===== src/rtl/demux2x_tuple_bit_bits_reg_if.sv =====
// Stream bundle for the registered 1-to-2 tuple demux: one (Bit, Bits[WIDTH]) input
// stream with a destination select, and two output streams.
interface demux2x_tuple_bit_bits_reg_if #(
  parameter int WIDTH = 2
);
  logic             I__0;
  logic [WIDTH-1:0] I__1;
  logic             S;
  logic             I_valid;
  logic             I_ready;
  logic             O0__0;
  logic [WIDTH-1:0] O0__1;
  logic             O0_valid;
  logic             O0_ready;
  logic             O1__0;
  logic [WIDTH-1:0] O1__1;
  logic             O1_valid;
  logic             O1_ready;

  // Block side.
  modport slave (
    input  I__0, I__1, S, I_valid, O0_ready, O1_ready,
    output I_ready, O0__0, O0__1, O0_valid, O1__0, O1__1, O1_valid
  );

  // Producer/consumer side.
  modport master (
    output I__0, I__1, S, I_valid, O0_ready, O1_ready,
    input  I_ready, O0__0, O0__1, O0_valid, O1__0, O1__1, O1_valid
  );
endinterface


===== src/rtl/demux2x_tuple_bit_bits_reg.sv =====
// Registered 1-to-2 tuple demux: S steers each accepted transfer into one of two
// single-entry holding registers that drain independently.
module demux2x_tuple_chan #(
  parameter int WIDTH = 2
) (
  input  logic             clk,
  input  logic             rst_n,
  input  logic             load,
  input  logic             d0,
  input  logic [WIDTH-1:0] d1,
  input  logic             ready,
  output logic             valid,
  output logic             drain,
  output logic             q0,
  output logic [WIDTH-1:0] q1
);
  typedef enum logic {EMPTY = 1'b0, FULL = 1'b1} state_e;

  state_e           state_q, state_d;
  logic             f0_q, f0_d;
  logic [WIDTH-1:0] f1_q, f1_d;

  always_ff @(posedge clk or negedge rst_n) begin
    if (!rst_n) begin
      state_q <= EMPTY;
      f0_q    <= 1'b0;
      f1_q    <= '0;
    end else begin
      state_q <= state_d;
      f0_q    <= f0_d;
      f1_q    <= f1_d;
    end
  end

  always_comb begin
    state_d = state_q;
    f0_d    = f0_q;
    f1_d    = f1_q;
    drain   = (state_q == FULL) & ready;
    case (state_q)
      EMPTY:   if (load) state_d = FULL;
      FULL:    if (drain && !load) state_d = EMPTY;
      default: state_d = EMPTY;
    endcase
    // load is only raised when the slot is empty or draining this cycle
    if (load) begin
      f0_d = d0;
      f1_d = d1;
    end
  end

  assign valid = (state_q == FULL);
  assign q0    = f0_q;
  assign q1    = f1_q;
endmodule

module demux2x_tuple_bit_bits_reg #(
  parameter int WIDTH = 2
) (
  input  logic                         CLK,
  input  logic                         ASYNCRESETN,
  demux2x_tuple_bit_bits_reg_if.slave  io
);
  localparam int NUM_CH = 2;

  logic [NUM_CH-1:0]            ch_load, ch_ready, ch_valid, ch_drain, ch_f0;
  logic [NUM_CH-1:0][WIDTH-1:0] ch_f1;
  logic                         i_ready, accept;

  assign ch_ready = {io.O1_ready, io.O0_ready};

  // Back-pressure looks only at the selected channel, so a stalled channel
  // never blocks traffic headed for the other one.
  always_comb begin
    i_ready    = ASYNCRESETN & (~ch_valid[io.S] | ch_drain[io.S]);
    accept     = io.I_valid & i_ready;
    ch_load    = '0;
    ch_load[0] = accept & ~io.S;
    ch_load[1] = accept &  io.S;
  end

  for (genvar k = 0; k < NUM_CH; k++) begin : g_ch
    demux2x_tuple_chan #(.WIDTH(WIDTH)) u_chan (
      .clk   (CLK),
      .rst_n (ASYNCRESETN),
      .load  (ch_load[k]),
      .d0    (io.I__0),
      .d1    (io.I__1),
      .ready (ch_ready[k]),
      .valid (ch_valid[k]),
      .drain (ch_drain[k]),
      .q0    (ch_f0[k]),
      .q1    (ch_f1[k])
    );
  end

  assign io.I_ready  = i_ready;
  assign io.O0_valid = ch_valid[0];
  assign io.O0__0    = ch_f0[0];
  assign io.O0__1    = ch_f1[0];
  assign io.O1_valid = ch_valid[1];
  assign io.O1__0    = ch_f0[1];
  assign io.O1__1    = ch_f1[1];
endmodule


===== src/flat_wrapper.sv =====
// flat-port wrapper written by rule: the top's interface ports become plain ports
module demux2x_tuple_bit_bits_reg_flat 
#(
  parameter int WIDTH = 2
)
  (CLK, ASYNCRESETN, io_I__0, io_I__1, io_S, io_I_valid, io_O0_ready, io_O1_ready, io_I_ready, io_O0__0, io_O0__1, io_O0_valid, io_O1__0, io_O1__1, io_O1_valid);
  demux2x_tuple_bit_bits_reg_if #(.WIDTH(WIDTH)) io_i ();
  input  logic CLK;
  input  logic ASYNCRESETN;
  input wire logic [$bits(io_i.I__0)-1:0] io_I__0;
  input wire logic [$bits(io_i.I__1)-1:0] io_I__1;
  input wire logic [$bits(io_i.S)-1:0] io_S;
  input wire logic [$bits(io_i.I_valid)-1:0] io_I_valid;
  input wire logic [$bits(io_i.O0_ready)-1:0] io_O0_ready;
  input wire logic [$bits(io_i.O1_ready)-1:0] io_O1_ready;
  output wire logic [$bits(io_i.I_ready)-1:0] io_I_ready;
  output wire logic [$bits(io_i.O0__0)-1:0] io_O0__0;
  output wire logic [$bits(io_i.O0__1)-1:0] io_O0__1;
  output wire logic [$bits(io_i.O0_valid)-1:0] io_O0_valid;
  output wire logic [$bits(io_i.O1__0)-1:0] io_O1__0;
  output wire logic [$bits(io_i.O1__1)-1:0] io_O1__1;
  output wire logic [$bits(io_i.O1_valid)-1:0] io_O1_valid;
  assign io_i.I__0 = io_I__0;
  assign io_i.I__1 = io_I__1;
  assign io_i.S = io_S;
  assign io_i.I_valid = io_I_valid;
  assign io_i.O0_ready = io_O0_ready;
  assign io_i.O1_ready = io_O1_ready;
  assign io_I_ready = io_i.I_ready;
  assign io_O0__0 = io_i.O0__0;
  assign io_O0__1 = io_i.O0__1;
  assign io_O0_valid = io_i.O0_valid;
  assign io_O1__0 = io_i.O1__0;
  assign io_O1__1 = io_i.O1__1;
  assign io_O1_valid = io_i.O1_valid;
  demux2x_tuple_bit_bits_reg #(.WIDTH(WIDTH)) u_core (.CLK(CLK), .ASYNCRESETN(ASYNCRESETN), .io(io_i));
endmodule

===== config.mk =====
export PLATFORM = asap7
export DESIGN_NAME = demux2x_tuple_bit_bits_reg_flat
export DESIGN_NICKNAME = d
export VERILOG_FILES = /design/src/rtl/demux2x_tuple_bit_bits_reg_if.sv /design/src/rtl/demux2x_tuple_bit_bits_reg.sv /design/src/flat_wrapper.sv
export SDC_FILE = /design/constraint.sdc
export NUM_CORES = 1
export LEC_CHECK = 0
export ABC_AREA = 1
export BUFFER_PORTS_ARGS = -buffer_cell BUFx4_ASAP7_75t_R
export CAP_MARGIN = 20
export CELL_PAD_IN_SITES_DETAIL_PLACEMENT = 1
export CELL_PAD_IN_SITES_GLOBAL_PLACEMENT = 2
export CORE_MARGIN = 1.2
export CORE_UTILIZATION = 33
export CORNER = TC
export CTS_CLUSTER_SIZE = 16
export DETAILED_ROUTE_END_ITERATION = 10
export MAX_ROUTING_LAYER = M5
export PLACE_DENSITY = 0.93
export SLEW_MARGIN = 40
export SYNTH_ARGS = -nofsm -noshare
export SYNTH_HDL_FRONTEND = slang
export SYNTH_HIERARCHICAL = 1
export SYNTH_MINIMUM_KEEP_SIZE = 0
export SYNTH_SLANG_ARGS = --single-unit

===== constraint.sdc =====
# times in ps, capacitances in fF
create_clock -name CLK -period 340 [get_ports CLK]
set_clock_uncertainty 15 [all_clocks]
set_input_delay 68 -clock CLK [delete_from_list [all_inputs] [get_ports CLK]]
set_output_delay 68 -clock CLK [all_outputs]
set_load 10 [all_outputs]

==> out/results.md, run 1 <==
| Parameter | This run |
| --- | --- |
| Count of nets left with antenna violations after detail routing | 0 |
| Number of violations reported at the end of detailed-routing iteration 0 | 0 |
| Total negative setup slack | 0 ps |
| Number of buffers between clock root and the deepest sink | 2 |
| Worst vdd rail ir drop | 2.251 mV |
| Arrival time worst endpoint | 246 ps |
| Level count of the clock H-tree | 1 |
| FFs w/ async S/R, synth | 100.0% |
| Most common cell in the synthesized netlist | INVx1 |
| Overflow after GRT | 0 |
| Slack of the critical path | 10.79 ps |
| Count of maximum capacitance violations | 0 |
| Ordered cell list for the critical path | INVx2 > AND2x2 > INVx1 > NAND2x1 > INVx1 > NAND2x1 > AND3x2 > BUFx4 |
| Final hold violation count | 0 |
| Largest net degree at the start of global routing | 12 |
| Final #Nets | 84 |
| Yosys warning count | 35 |
| Logic gate share of total power | 47.2% |
| Placed instance count | 101 |
| Period utilisation layout | 96.83% |
| Endpoint class of the critical path | primary output |
| Pre-CTS worst setup slack | 43.67 ps |
| Synthesis-stage register bit count | 8 |
| Filler Cells Inserted | 140 |
| WS Path Type | flip-flop to primary output |
| Internal Power | 0.05329 mW |
| Std-Cell Rows | 16 |
| Number of buffers and inverters on the critical path | 4 |
| Total half-perimeter wirelength after legalization and detailed placement | 109.5 um |
| Net switching fraction of the power | 44.71% |
| Height of the die | 6.985 um |
| Layout overhead on the synthesized area | 39.08% |
| Number of instances resized during post-cts repair | 0 |
| CP Max Fanout | 3 |
| Static power due to leakage | 6.878 nW |
| Boundary Pins | 18 |
| CTS Sinks | 8 |
| Power spent charging and discharging nets | 0.04309 mW |
| Final setup violation count | 0 |
| Part of the total power dissipated in the clock network | 18.7% |
| Drc violations | 0 |
| Avg Synthesized Cell Area | 0.1446 um2 |
| Cells after Synth | 48 |
| Number of iterations in the first detailed-routing pass | 1 |
| Max transition margin | 81.33% |
| Final Instance Count excl. Fillers | 105 |
| Wirelength, routed | 121 um |
| Cell family with the largest share of critical-path delay | simple AND/OR/NAND/NOR gates |
| Required time at the endpoint of the critical path | 257 ps |
| Clk Latency, worst-skew pair | 37 ps |
| Wirelength per Cell | 1.152 um |
| Number of distinct library cell variants in the gate-level netlist after synthesis | 12 |
| Number of inserted diodes | 0 |
| Clock-pin slew reported for the worst setup and hold paths after clock tree synthesis | 15 ps |
| Pins over their slew limit | 0 |
| Measured slew at the worst slew-check pin | 59.73 ps |
| Stage delay of the slowest cell on the critical path | 66 ps |
| Overall routing resource usage | 4.592% |
| Fraction of final layout cells sized beyond drive strength 1 | 49.32% |
| Main flop type after synthesis | DFFASRHQNx1 |
| Cell types with the highest counts after synthesis | 9 x INVx1, 8 x DFFASRHQNx1, 8 x OAI21x1, 6 x NAND2x2, 4 x INVx2 |
| RePlAce Congestion | 0.4797 |
| Share of total power in sequential cells | 34.1% |
| Shortest period the worst path allows | 329.2 ps |
| Kind of launch point of the worst setup path | flip-flop |
| Total core area | 19.60 um2 |
| Netlist area before placement | 6.940 um2 |
| Count of vias placed by the detailed router | 456 |
| Worst hold slack across all endpoints | 14.52 ps |
| Via count of the first global-routing pass | 521 |
| Portion of synthesized cell area occupied by the leading cell type | 43.70% |
| Power Density | 9986 nW/um2 |
| Main area contributors after synthesis | DFFASRHQNx1 44%, OAI21x1 13%, NAND2x2 13% |
| Slowest cell on the critical path | DFFASRHQNx1 |
| Peak clock frequency supported by timing | 3038 MHz |
| Setup repair after global routing missed its margin | no |
| Num CTS Buffers | 3 |
| Initial Util | 35.42% |
| Hold Path Class | input pin to async pin |
| Vias per cell | 4.343 |
| Root buffer cell | BUFx2 |
| CTS tree | built |
| Total Die Area | 48.79 um2 |
| Horiz. Die Dim | 6.985 um |
| Port Buf Inserts | 17 |
| Design Power | 0.09639 mW |
| Global-route wire length before repair | 219 um |
| Status | finished, final reports clean |
| Cell type with the highest aggregate area in the netlist | DFFASRHQNx1 |
| Share of the yosys chip area belonging to registers | 43.70% |
[path summary, 6_finish.rpt]
kind | start | end | slack (ps) | depth (start not counted)
max | u_core/g_ch[1].u_chan/valid | io_I_ready | 11 | 8
min in group CLK | io_O1_ready | u_core/g_ch[1].u_chan/valid | 31 | 2
max in group asynchronous | ASYNCRESETN | u_core/g_ch[0].u_chan/valid | 281 | 1
max reg2reg | u_core/g_ch[0].u_chan/valid | u_core/g_ch[0].u_chan/q0 | 89 | 7
min reg2reg | u_core/g_ch[1].u_chan/q1[1] | u_core/g_ch[1].u_chan/q1[1] | 41 | 1
min | ASYNCRESETN | u_core/g_ch[1].u_chan/q1[1] | 15 | 1
[layout by cell type, fill, tap and decap left out]
cell         synthesis  routed
NAND2x2              6       6
AND4x2               2       2
INVx2                4       4
BUFx4                0      17
INVx1                9       9
AND2x2               2       2
NAND2x1              3       3
DFFASRHQNx1          8       8
AND3x2               1       1
BUFx3                0       1
NOR2x1               1       1
TIEHIx1              2       8
OAI21x1              8       8
BUFx2                0       3
[power by group through the flow]
| stage | logic, mW | registers, mW | clock network, mW |
|---|---|---|---|
| 3_5_place_dp | 0.0453 | 0.0335 | 0 |
| 6_report | 0.0455 | 0.0329 | 0.0181 |
| 4_1_cts | 0.0454 | 0.0330 | 0.0183 |
| 5_1_grt | 0.0472 | 0.0334 | 0.0195 |
| 3_3_place_gp | 0.0449 | 0.0333 | 0 |
| 2_1_floorplan | 0.0321 | 0.0329 | 0 |
[cell type report]
| type | count | area (um2) | share of cell area, % |
|---|---|---|---|
| sequential | 8 | 3.033 | 31.42 |
| multi-input combinational | 23 | 2.668 | 27.64 |
| timing repair buffer | 18 | 1.823 | 18.88 |
| tap | 32 | 0.9331 | 9.668 |
| inverter | 13 | 0.6269 | 6.495 |
| tie | 8 | 0.3499 | 3.625 |
| clock buffer | 3 | 0.2187 | 2.266 |
[sequential cells by signal, summed over array words and instances, names as in the netlist]
register and count:
u_core/g_ch.u_chan/valid 2, u_core/g_ch.u_chan/q0 2, u_core/g_ch.u_chan/q1 4
[timing repair]
item	4_1_cts	5_1_grt
setup buffers	0	1
endpoints found under the setup margin	0	1
hold buffers	0	0
[through the flow]
| stage | cell area [um2] | util [%] |
|---|---|---|
| after floorplan | 7.203 | - |
| after global placement | 9.346 | 47.69 |
| after detailed placement | 9.346 | 47.69 |
| after CTS | 9.564 | 48.81 |
| after global routing | 9.652 | 49.26 |
| final | 9.652 | 49.26 |
[cell families after synthesis]
| kind of cell | Yosys count | share of synthesized area [%] |
|---|---|---|
| flip-flops | 8 | 43.70 |
| AO/OA/AOI/OAI | 8 | 13.45 |
| buffers and inverters | 15 | 16.60 |
| AND/OR/NAND/NOR | 15 | 25.00 |
| other | 2 | 1.261 |
[per-layer routing]
layer	part of all wire, %	wire length (um)	GRT usage (%)
M6	0	0	-
M3	51	62	7.074
M7	0	0	-
M4	5.8	7	1.766
M2	32	39	6.122
M5	9.1	11	2.416
Note: power is estimated with default switching activity, not from simulation.
==> run 2, diff against run 1 <==
--- a/config.mk
+++ b/config.mk
@@ -16,7 +16,7 @@
 export CTS_CLUSTER_SIZE = 16
 export DETAILED_ROUTE_END_ITERATION = 10
 export MAX_ROUTING_LAYER = M5
-export PLACE_DENSITY = 0.93
+export PLACE_DENSITY = 0.92
 export SLEW_MARGIN = 40
 export SYNTH_ARGS = -nofsm -noshare
 export SYNTH_HDL_FRONTEND = slang
==> out/results.md, run 2 (synthesized netlist as in run 1, its figures left out) <==
| Parameter | This run | Change |
| --- | --- | --- |
| Status | finished, final reports clean | unchanged |
| Worst vdd rail ir drop | 2.163 mV | was 2.251 mV |
| Max FFs per register | 4 | unchanged |
| Power spent charging and discharging nets | 0.04366 mW | was 0.04309 mW |
| Peak clock frequency supported by timing | 3075 MHz | was 3038 MHz |
| Wirelength, routed | 118 um | was 121 um |
| Max transition margin | 81.08% | was 81.33% |
| Level count of the clock H-tree | 1 | unchanged |
| Wirelength per Cell | 1.124 um | was 1.152 um |
| Overflow after GRT | 0 | unchanged |
| Share of total power in sequential cells | 33.7% | was 34.1% |
| Port Buf Inserts | 17 | unchanged |
| Number of iterations in the first detailed-routing pass | 1 | unchanged |
| Root buffer cell | BUFx2 | unchanged |
| Count of nets left with antenna violations after detail routing | 0 | unchanged |
| RePlAce Congestion | 0.4506 | was 0.4797 |
| Filler Cells Inserted | 154 | was 140 |
| Commonest cells after routing, fill and taps aside | 16 x BUFx4, 9 x INVx1, 8 x OAI21x1, 8 x DFFASRHQNx1, 8 x TIEHIx1 | was 17 x BUFx4, 9 x INVx1, 8 x OAI21x1, 8 x DFFASRHQNx1, 8 x TIEHIx1 |
| Multi-input combinational cell area | 2.668 um2 | unchanged |
| Number of violations reported at the end of detailed-routing iteration 0 | 0 | unchanged |
| Total area of sequential cells | 3.033 um2 | unchanged |
| Count of vias placed by the detailed router | 460 | was 456 |
| Final hold violation count | 0 | unchanged |
| Std-Cell Rows | 16 | unchanged |
| Vias per cell | 4.381 | was 4.343 |
| Pins over their slew limit | 0 | unchanged |
| Height of the die | 6.985 um | unchanged |
| Endpoint class of the critical path | primary output | unchanged |
| Final setup violation count | 0 | unchanged |
| Logic gate share of total power | 46.7% | was 47.2% |
| Most frequent standard cell in the layout excluding fill and tap cells | BUFx4 | unchanged |
| Boundary Pins | 18 | unchanged |
| Clock-pin slew reported for the worst setup and hold paths after clock tree synthesis | 16 ps | was 15 ps |
| Period utilisation layout | 95.65% | was 96.83% |
| Clk Latency, worst-skew pair | 38 ps | was 37 ps |
| Total half-perimeter wirelength after legalization and detailed placement | 101.5 um | was 109.5 um |
| Total core area | 19.60 um2 | unchanged |
| Fraction of final layout cells sized beyond drive strength 1 | 49.32% | unchanged |
| Shortest period the worst path allows | 325.2 ps | was 329.2 ps |
| Kind of launch point of the worst setup path | flip-flop | unchanged |
| Horiz. Die Dim | 6.985 um | unchanged |
| Internal Power | 0.05331 mW | was 0.05329 mW |
| Design Power | 0.09698 mW | was 0.09639 mW |
| Initial Util | 35.42% | unchanged |
| Measured slew at the worst slew-check pin | 60.55 ps | was 59.73 ps |
| Final #Nets | 84 | unchanged |
| Num CTS Buffers | 3 | unchanged |
| CTS tree | built | unchanged |
| CTS Sinks | 8 | unchanged |
| Required time at the endpoint of the critical path | 257 ps | about the same |
| WS Path Type | flip-flop to primary output | unchanged |
| Number of inserted diodes | 0 | unchanged |
| Part of the total power dissipated in the clock network | 19.6% | was 18.7% |
| Drc violations | 0 | unchanged |
| Hold Path Class | input pin to async pin | unchanged |
| Static power due to leakage | 6.896 nW | was 6.878 nW |
| CP Max Fanout | 3 | unchanged |
| Via count of the first global-routing pass | 489 | was 521 |
| Power Density | 10,030 nW/um2 | was 9986 nW/um2 |
| Hold buffer count at cts | 0 | unchanged |
| Layout overhead on the synthesized area | 39.29% | was 39.08% |
| Number of buffers between clock root and the deepest sink | 2 | unchanged |
| Count of maximum capacitance violations | 0 | unchanged |
| Global-route wire length before repair | 209 um | was 219 um |
| Total negative setup slack | 0 ps | unchanged |
| Setup repair after global routing missed its margin | no | unchanged |
| Arrival time worst endpoint | 242 ps | was 246 ps |
| Total Die Area | 48.79 um2 | unchanged |
| Largest net degree at the start of global routing | 12 | unchanged |
| Overall routing resource usage | 4.632% | was 4.592% |
| Net switching fraction of the power | 45.02% | was 44.71% |
run 2: routing by layer:
layer	global-route usage (%)	routed length, um
M6	-	0
M4	1.934	7
M7	-	0
M2	6.813	43
M3	5.659	53
M5	3.538	14
run 2: through the flow:
stage	util [%]	std cells	hold slack [ps]	worst slack, ps	cell area, um2
after global routing	49.33	105	11.26	3.310	9.667
after CTS	48.81	104	12.09	2.053	9.564
final	49.33	105	12.91	14.81	9.667
after floorplan	-	54	31.84	35.89	7.203
after global placement	47.69	101	41.58	45.56	9.346
after detailed placement	47.69	101	41.83	42.09	9.346
run 2: timing repair:
action	4_1_cts	5_1_grt
resized for setup	0	1
setup buffers	0	1
setup endpoints to repair	0	1
run 2: power by group through the flow:
| stage | clock, mW | combinational (mW) | sequential (mW) |
|---|---|---|---|
| after CTS | 0.0193 | 0.0452 | 0.0329 |
| final | 0.0190 | 0.0453 | 0.0327 |
| after global placement | 0 | 0.0449 | 0.0333 |
| after global routing | 0.0204 | 0.0471 | 0.0332 |
| after floorplan | 0 | 0.0321 | 0.0329 |
| after detailed placement | 0 | 0.0451 | 0.0334 |
run 2: worst paths after layout:
check                           cells past startpoint  slack (ps)                        start                          end
worst max-delay path                                8          15  u_core/g_ch[1].u_chan/valid                   io_I_ready
worst min-delay path                                1          13                  ASYNCRESETN     u_core/g_ch[0].u_chan/q0
worst max register to register                      7          90  u_core/g_ch[0].u_chan/valid  u_core/g_ch[0].u_chan/q1[0]
worst min register to register                      1          41     u_core/g_ch[0].u_chan/q0     u_core/g_ch[0].u_chan/q0
max in group asynchronous                           1         283                  ASYNCRESETN  u_core/g_ch[1].u_chan/q1[0]
min in group CLK                                    2          29                  io_O0_ready  u_core/g_ch[0].u_chan/valid
run 2: worst max-delay path, cell delays in order (launching register included):
cell and delay (ps):
DFFASRHQNx1 65, INVx2 16, AND2x2 22, INVx1 8, NAND2x1 13, INVx1 12
NAND2x1 11, AND3x2 29, BUFx4f 27
run 2: final cells by class:
type / count / share of cell area (%)
Inverter: 13 / 6.486
Tie cell: 8 / 3.620
Timing Repair Buffer: 18 / 19.00
Clock buffer: 3 / 2.262
Multi-Input combinational cell: 23 / 27.60
Sequential cell: 8 / 31.37
Tap cell: 32 / 9.653
==> run 3, diff against run 2 <==
--- a/config.mk
+++ b/config.mk
@@ -11,12 +11,12 @@
 export CELL_PAD_IN_SITES_DETAIL_PLACEMENT = 1
 export CELL_PAD_IN_SITES_GLOBAL_PLACEMENT = 2
 export CORE_MARGIN = 1.2
-export CORE_UTILIZATION = 33
+export CORE_UTILIZATION = 28
 export CORNER = TC
 export CTS_CLUSTER_SIZE = 16
 export DETAILED_ROUTE_END_ITERATION = 10
 export MAX_ROUTING_LAYER = M5
-export PLACE_DENSITY = 0.92
+export PLACE_DENSITY = 0.84
 export SLEW_MARGIN = 40
 export SYNTH_ARGS = -nofsm -noshare
 export SYNTH_HDL_FRONTEND = slang
==> constraint.sdc (replaced) <==
# times in ps, capacitances in fF
create_clock -name CLK -period 270 [get_ports CLK]
set_clock_uncertainty 15 [all_clocks]
set_input_delay 54 -clock CLK [delete_from_list [all_inputs] [get_ports CLK]]
set_output_delay 54 -clock CLK [all_outputs]
set_load 10 [all_outputs]
==> out/results.md, run 3 (synthesized netlist as in run 1, its figures left out) <==
| Parameter | This run | Change |
| --- | --- | --- |
| CTS tree | built | unchanged |
| Part of the total power dissipated in the clock network | 17.8% | was 19.6% |
| Number of setup buffers added after CTS | 0 | unchanged |
| Total core area | 22.56 um2 | was 19.60 um2 |
| Drc violations | 0 | unchanged |
| Slowest cell on the critical path | DFFASRHQNx1 | unchanged |
| Height of the die | 7.378 um | was 6.985 um |
| Vias per cell | 4.009 | was 4.381 |
| Wirelength per Cell | 1.037 um | was 1.124 um |
| Count of vias placed by the detailed router | 437 | was 460 |
| M2 layer wirelength in the final routing | 42 um | was 43 um |
| Final non-filler cell area | 10.29 um2 | was 9.667 um2 |
| Via count of the first global-routing pass | 479 | was 489 |
| Worst vdd rail ir drop | 2.936 mV | was 2.163 mV |
| RePlAce Congestion | 0.4562 | was 0.4506 |
| Pre-CTS worst setup slack | -1.654 ps | was 42.09 ps |
| Final #Nets | 86 | was 84 |
| CTS Sinks | 8 | unchanged |
| Std-Cell Rows | 17 | was 16 |
| Layout overhead on the synthesized area | 48.32% | was 39.29% |
| Count of nets left with antenna violations after detail routing | 0 | unchanged |
| Routed length on M3 | 51 um | was 53 um |
| Endpoint class of the critical path | primary output | unchanged |
| Static power due to leakage | 7.795 nW | was 6.896 nW |
| Fraction of final layout cells sized beyond drive strength 1 | 52.00% | was 49.32% |
| Peak clock frequency supported by timing | 3317 MHz |  |
| Num CTS Buffers | 3 | unchanged |
| Net switching fraction of the power | 43.81% | was 45.02% |
| Ordered cell list for the critical path | INVx3 > AND2x4 > INVx2 > NAND2x1 > INVx1 > NAND2x1 > AND3x4 > BUFx12f | was INVx2 > AND2x2 > INVx1 > NAND2x1 > INVx1 > NAND2x1 > AND3x2 > BUFx4f |
| M4 WL post-DR | 9 um | was 7 um |
| Largest net degree at the start of global routing | 12 | unchanged |
| Final Instance Count excl. Fillers | 109 | was 105 |
| Measured slew at the worst slew-check pin | 59.82 ps | was 60.55 ps |
| Wirelength, routed | 113 um | was 118 um |
| Overflow after GRT | 0 | unchanged |
| Number of inserted diodes | 0 | unchanged |
| Root buffer cell | BUFx2 | unchanged |
| Port Buf Inserts | 17 | unchanged |
| Status | finished with violations | was finished, final reports clean |
| Most frequent standard cell in the layout excluding fill and tap cells | BUFx4 | unchanged |
| Number of iterations in the first detailed-routing pass | 2 | was 1 |
| Power spent charging and discharging nets | 0.05429 mW | was 0.04366 mW |
| Power Density | 12,040 nW/um2 | was 10,030 nW/um2 |
| Logic gate share of total power | 48.8% | was 46.7% |
| Cell family with the largest share of critical-path delay | simple AND/OR/NAND/NOR gates | unchanged |
| Total Die Area | 54.43 um2 | was 48.79 um2 |
| Final setup violation count | 1 | was 0 |
| Total half-perimeter wirelength after legalization and detailed placement | 103.4 um | was 101.5 um |
| Violations in the final reports | setup timing |  |
| Shortest period the worst path allows | 301.5 ps |  |
| Clk Latency, worst-skew pair | 37 ps | was 38 ps |
| Number of violations reported at the end of detailed-routing iteration 0 | 8 | was 0 |
| Global-route wire length before repair | 200 um | was 209 um |
| Instance area at placement | 9.842 um2 | was 9.346 um2 |
| WS Path Type | flip-flop to primary output | unchanged |
| CP most frequent cell | NAND2x1 |  |
| Level count of the clock H-tree | 1 | unchanged |
| Period utilisation layout | 111.7% |  |
| Max FFs per register | 4 | unchanged |
| Final hold violation count | 0 | unchanged |
| Kind of launch point of the worst setup path | flip-flop | unchanged |
| Count of maximum capacitance violations | 0 | unchanged |
| Clock-pin slew reported for the worst setup and hold paths after clock tree synthesis | 14 ps | was 16 ps |
| Max Used Layer | M5 | unchanged |
| Setup repair after global routing missed its margin | yes | was no |
| Final cell utilization of the core | 45.64% | was 49.33% |
| Boundary Pins | 18 | unchanged |
| Initial Util | 30.77% | was 35.42% |
| Required time at the endpoint of the critical path | 201 ps | was 257 ps |
| CP Max Fanout | 2 | was 3 |
| Number of buffers and inverters on the critical path | 4 | unchanged |
| Horiz. Die Dim | 7.378 um | was 6.985 um |
| Hold Path Class | input pin to async pin | unchanged |
| Max transition margin | 81.31% | was 81.08% |
| Number of buffers between clock root and the deepest sink | 2 | unchanged |
| Total negative setup slack | -31.52 ps | was 0 ps |
| Commonest cells after routing, fill and taps aside | 16 x BUFx4, 8 x INVx1, 8 x OAI21x1, 8 x DFFASRHQNx1, 8 x TIEHIx1 | was 16 x BUFx4, 9 x INVx1, 8 x OAI21x1, 8 x DFFASRHQNx1, 8 x TIEHIx1 |
| Share of total power in sequential cells | 33.4% | was 33.7% |
| Slack of the critical path | -31.52 ps | was 14.81 ps |
| Pins over their slew limit | 0 | unchanged |
| Internal Power | 0.06963 mW | was 0.05331 mW |
| Arrival time worst endpoint | 233 ps | was 242 ps |
| Placed instance count | 105 | was 101 |
| Stage delay of the slowest cell on the critical path | 69 ps | was 65 ps |
| Overall routing resource usage | 4.222% | was 4.632% |
==> run 3: metal layers <==
metal / track usage (%) / vias to the layer above
M6: - / 0
M2: 5.702 / 215
M3: 5.671 / 21
M4: 2.711 / 15
M1: - / 186
M7: - / -
M5: 2.128 / 0
==> run 3: power by group through the flow <==
stage / Sequential, mW / Combinational [mW] / Clock [mW]
floorplan: 0.0416 / 0.0415 / 0
global placement: 0.0420 / 0.0591 / 0
detailed placement: 0.0422 / 0.0595 / 0
CTS: 0.0415 / 0.0610 / 0.0226
global route: 0.0420 / 0.0628 / 0.0244
finish: 0.0414 / 0.0605 / 0.0220
==> run 3: timing repair <==
| item | CTS | global route |
|---|---|---|
| hold endpoints to repair | 0 | 8 |
| hold buffers | 0 | 1 |
| resized for setup | 3 | 0 |
| pin swaps | 2 | 0 |
| gates cloned | 0 | 0 |
| setup endpoints to repair | 1 | 1 |
==> run 3: worst paths after layout <==
kind / start / to / slack [ps] / cells after the start
max: u_core/g_ch[1].u_chan/valid / io_I_ready / -32 / 8
min: ASYNCRESETN / u_core/g_ch[1].u_chan/q1[1] / 17 / 2
max reg2reg: u_core/g_ch[0].u_chan/valid / u_core/g_ch[0].u_chan/q1[0] / 19 / 7
min reg2reg: u_core/g_ch[0].u_chan/q1[1] / u_core/g_ch[0].u_chan/q1[1] / 41 / 1
max in group asynchronous: ASYNCRESETN / u_core/g_ch[0].u_chan/q1[0] / 209 / 2
min in group CLK: io_O1_ready / u_core/g_ch[1].u_chan/valid / 18 / 2
==> run 3: area by class of cell <==
class | instances | area [um2]
multi-input combinational | 23 | 2.887
clock buffer | 3 | 0.2187
inverter | 13 | 0.6707
fill | 158 | 12.26
timing repair buffer | 20 | 2.143
sequential | 8 | 3.033
tap | 34 | 0.9914
tie | 8 | 0.3499
==> run 3: through the flow <==
stage | hold slack [ps] | power (mW)
2_1_floorplan | 17.84 | 0.08311
3_3_place_gp | 41.43 | 0.1011
3_5_place_dp | 41.84 | 0.1017
4_1_cts | 0.4552 | 0.1251
5_1_grt | 14.66 | 0.1292
6_report | 16.67 | 0.1239
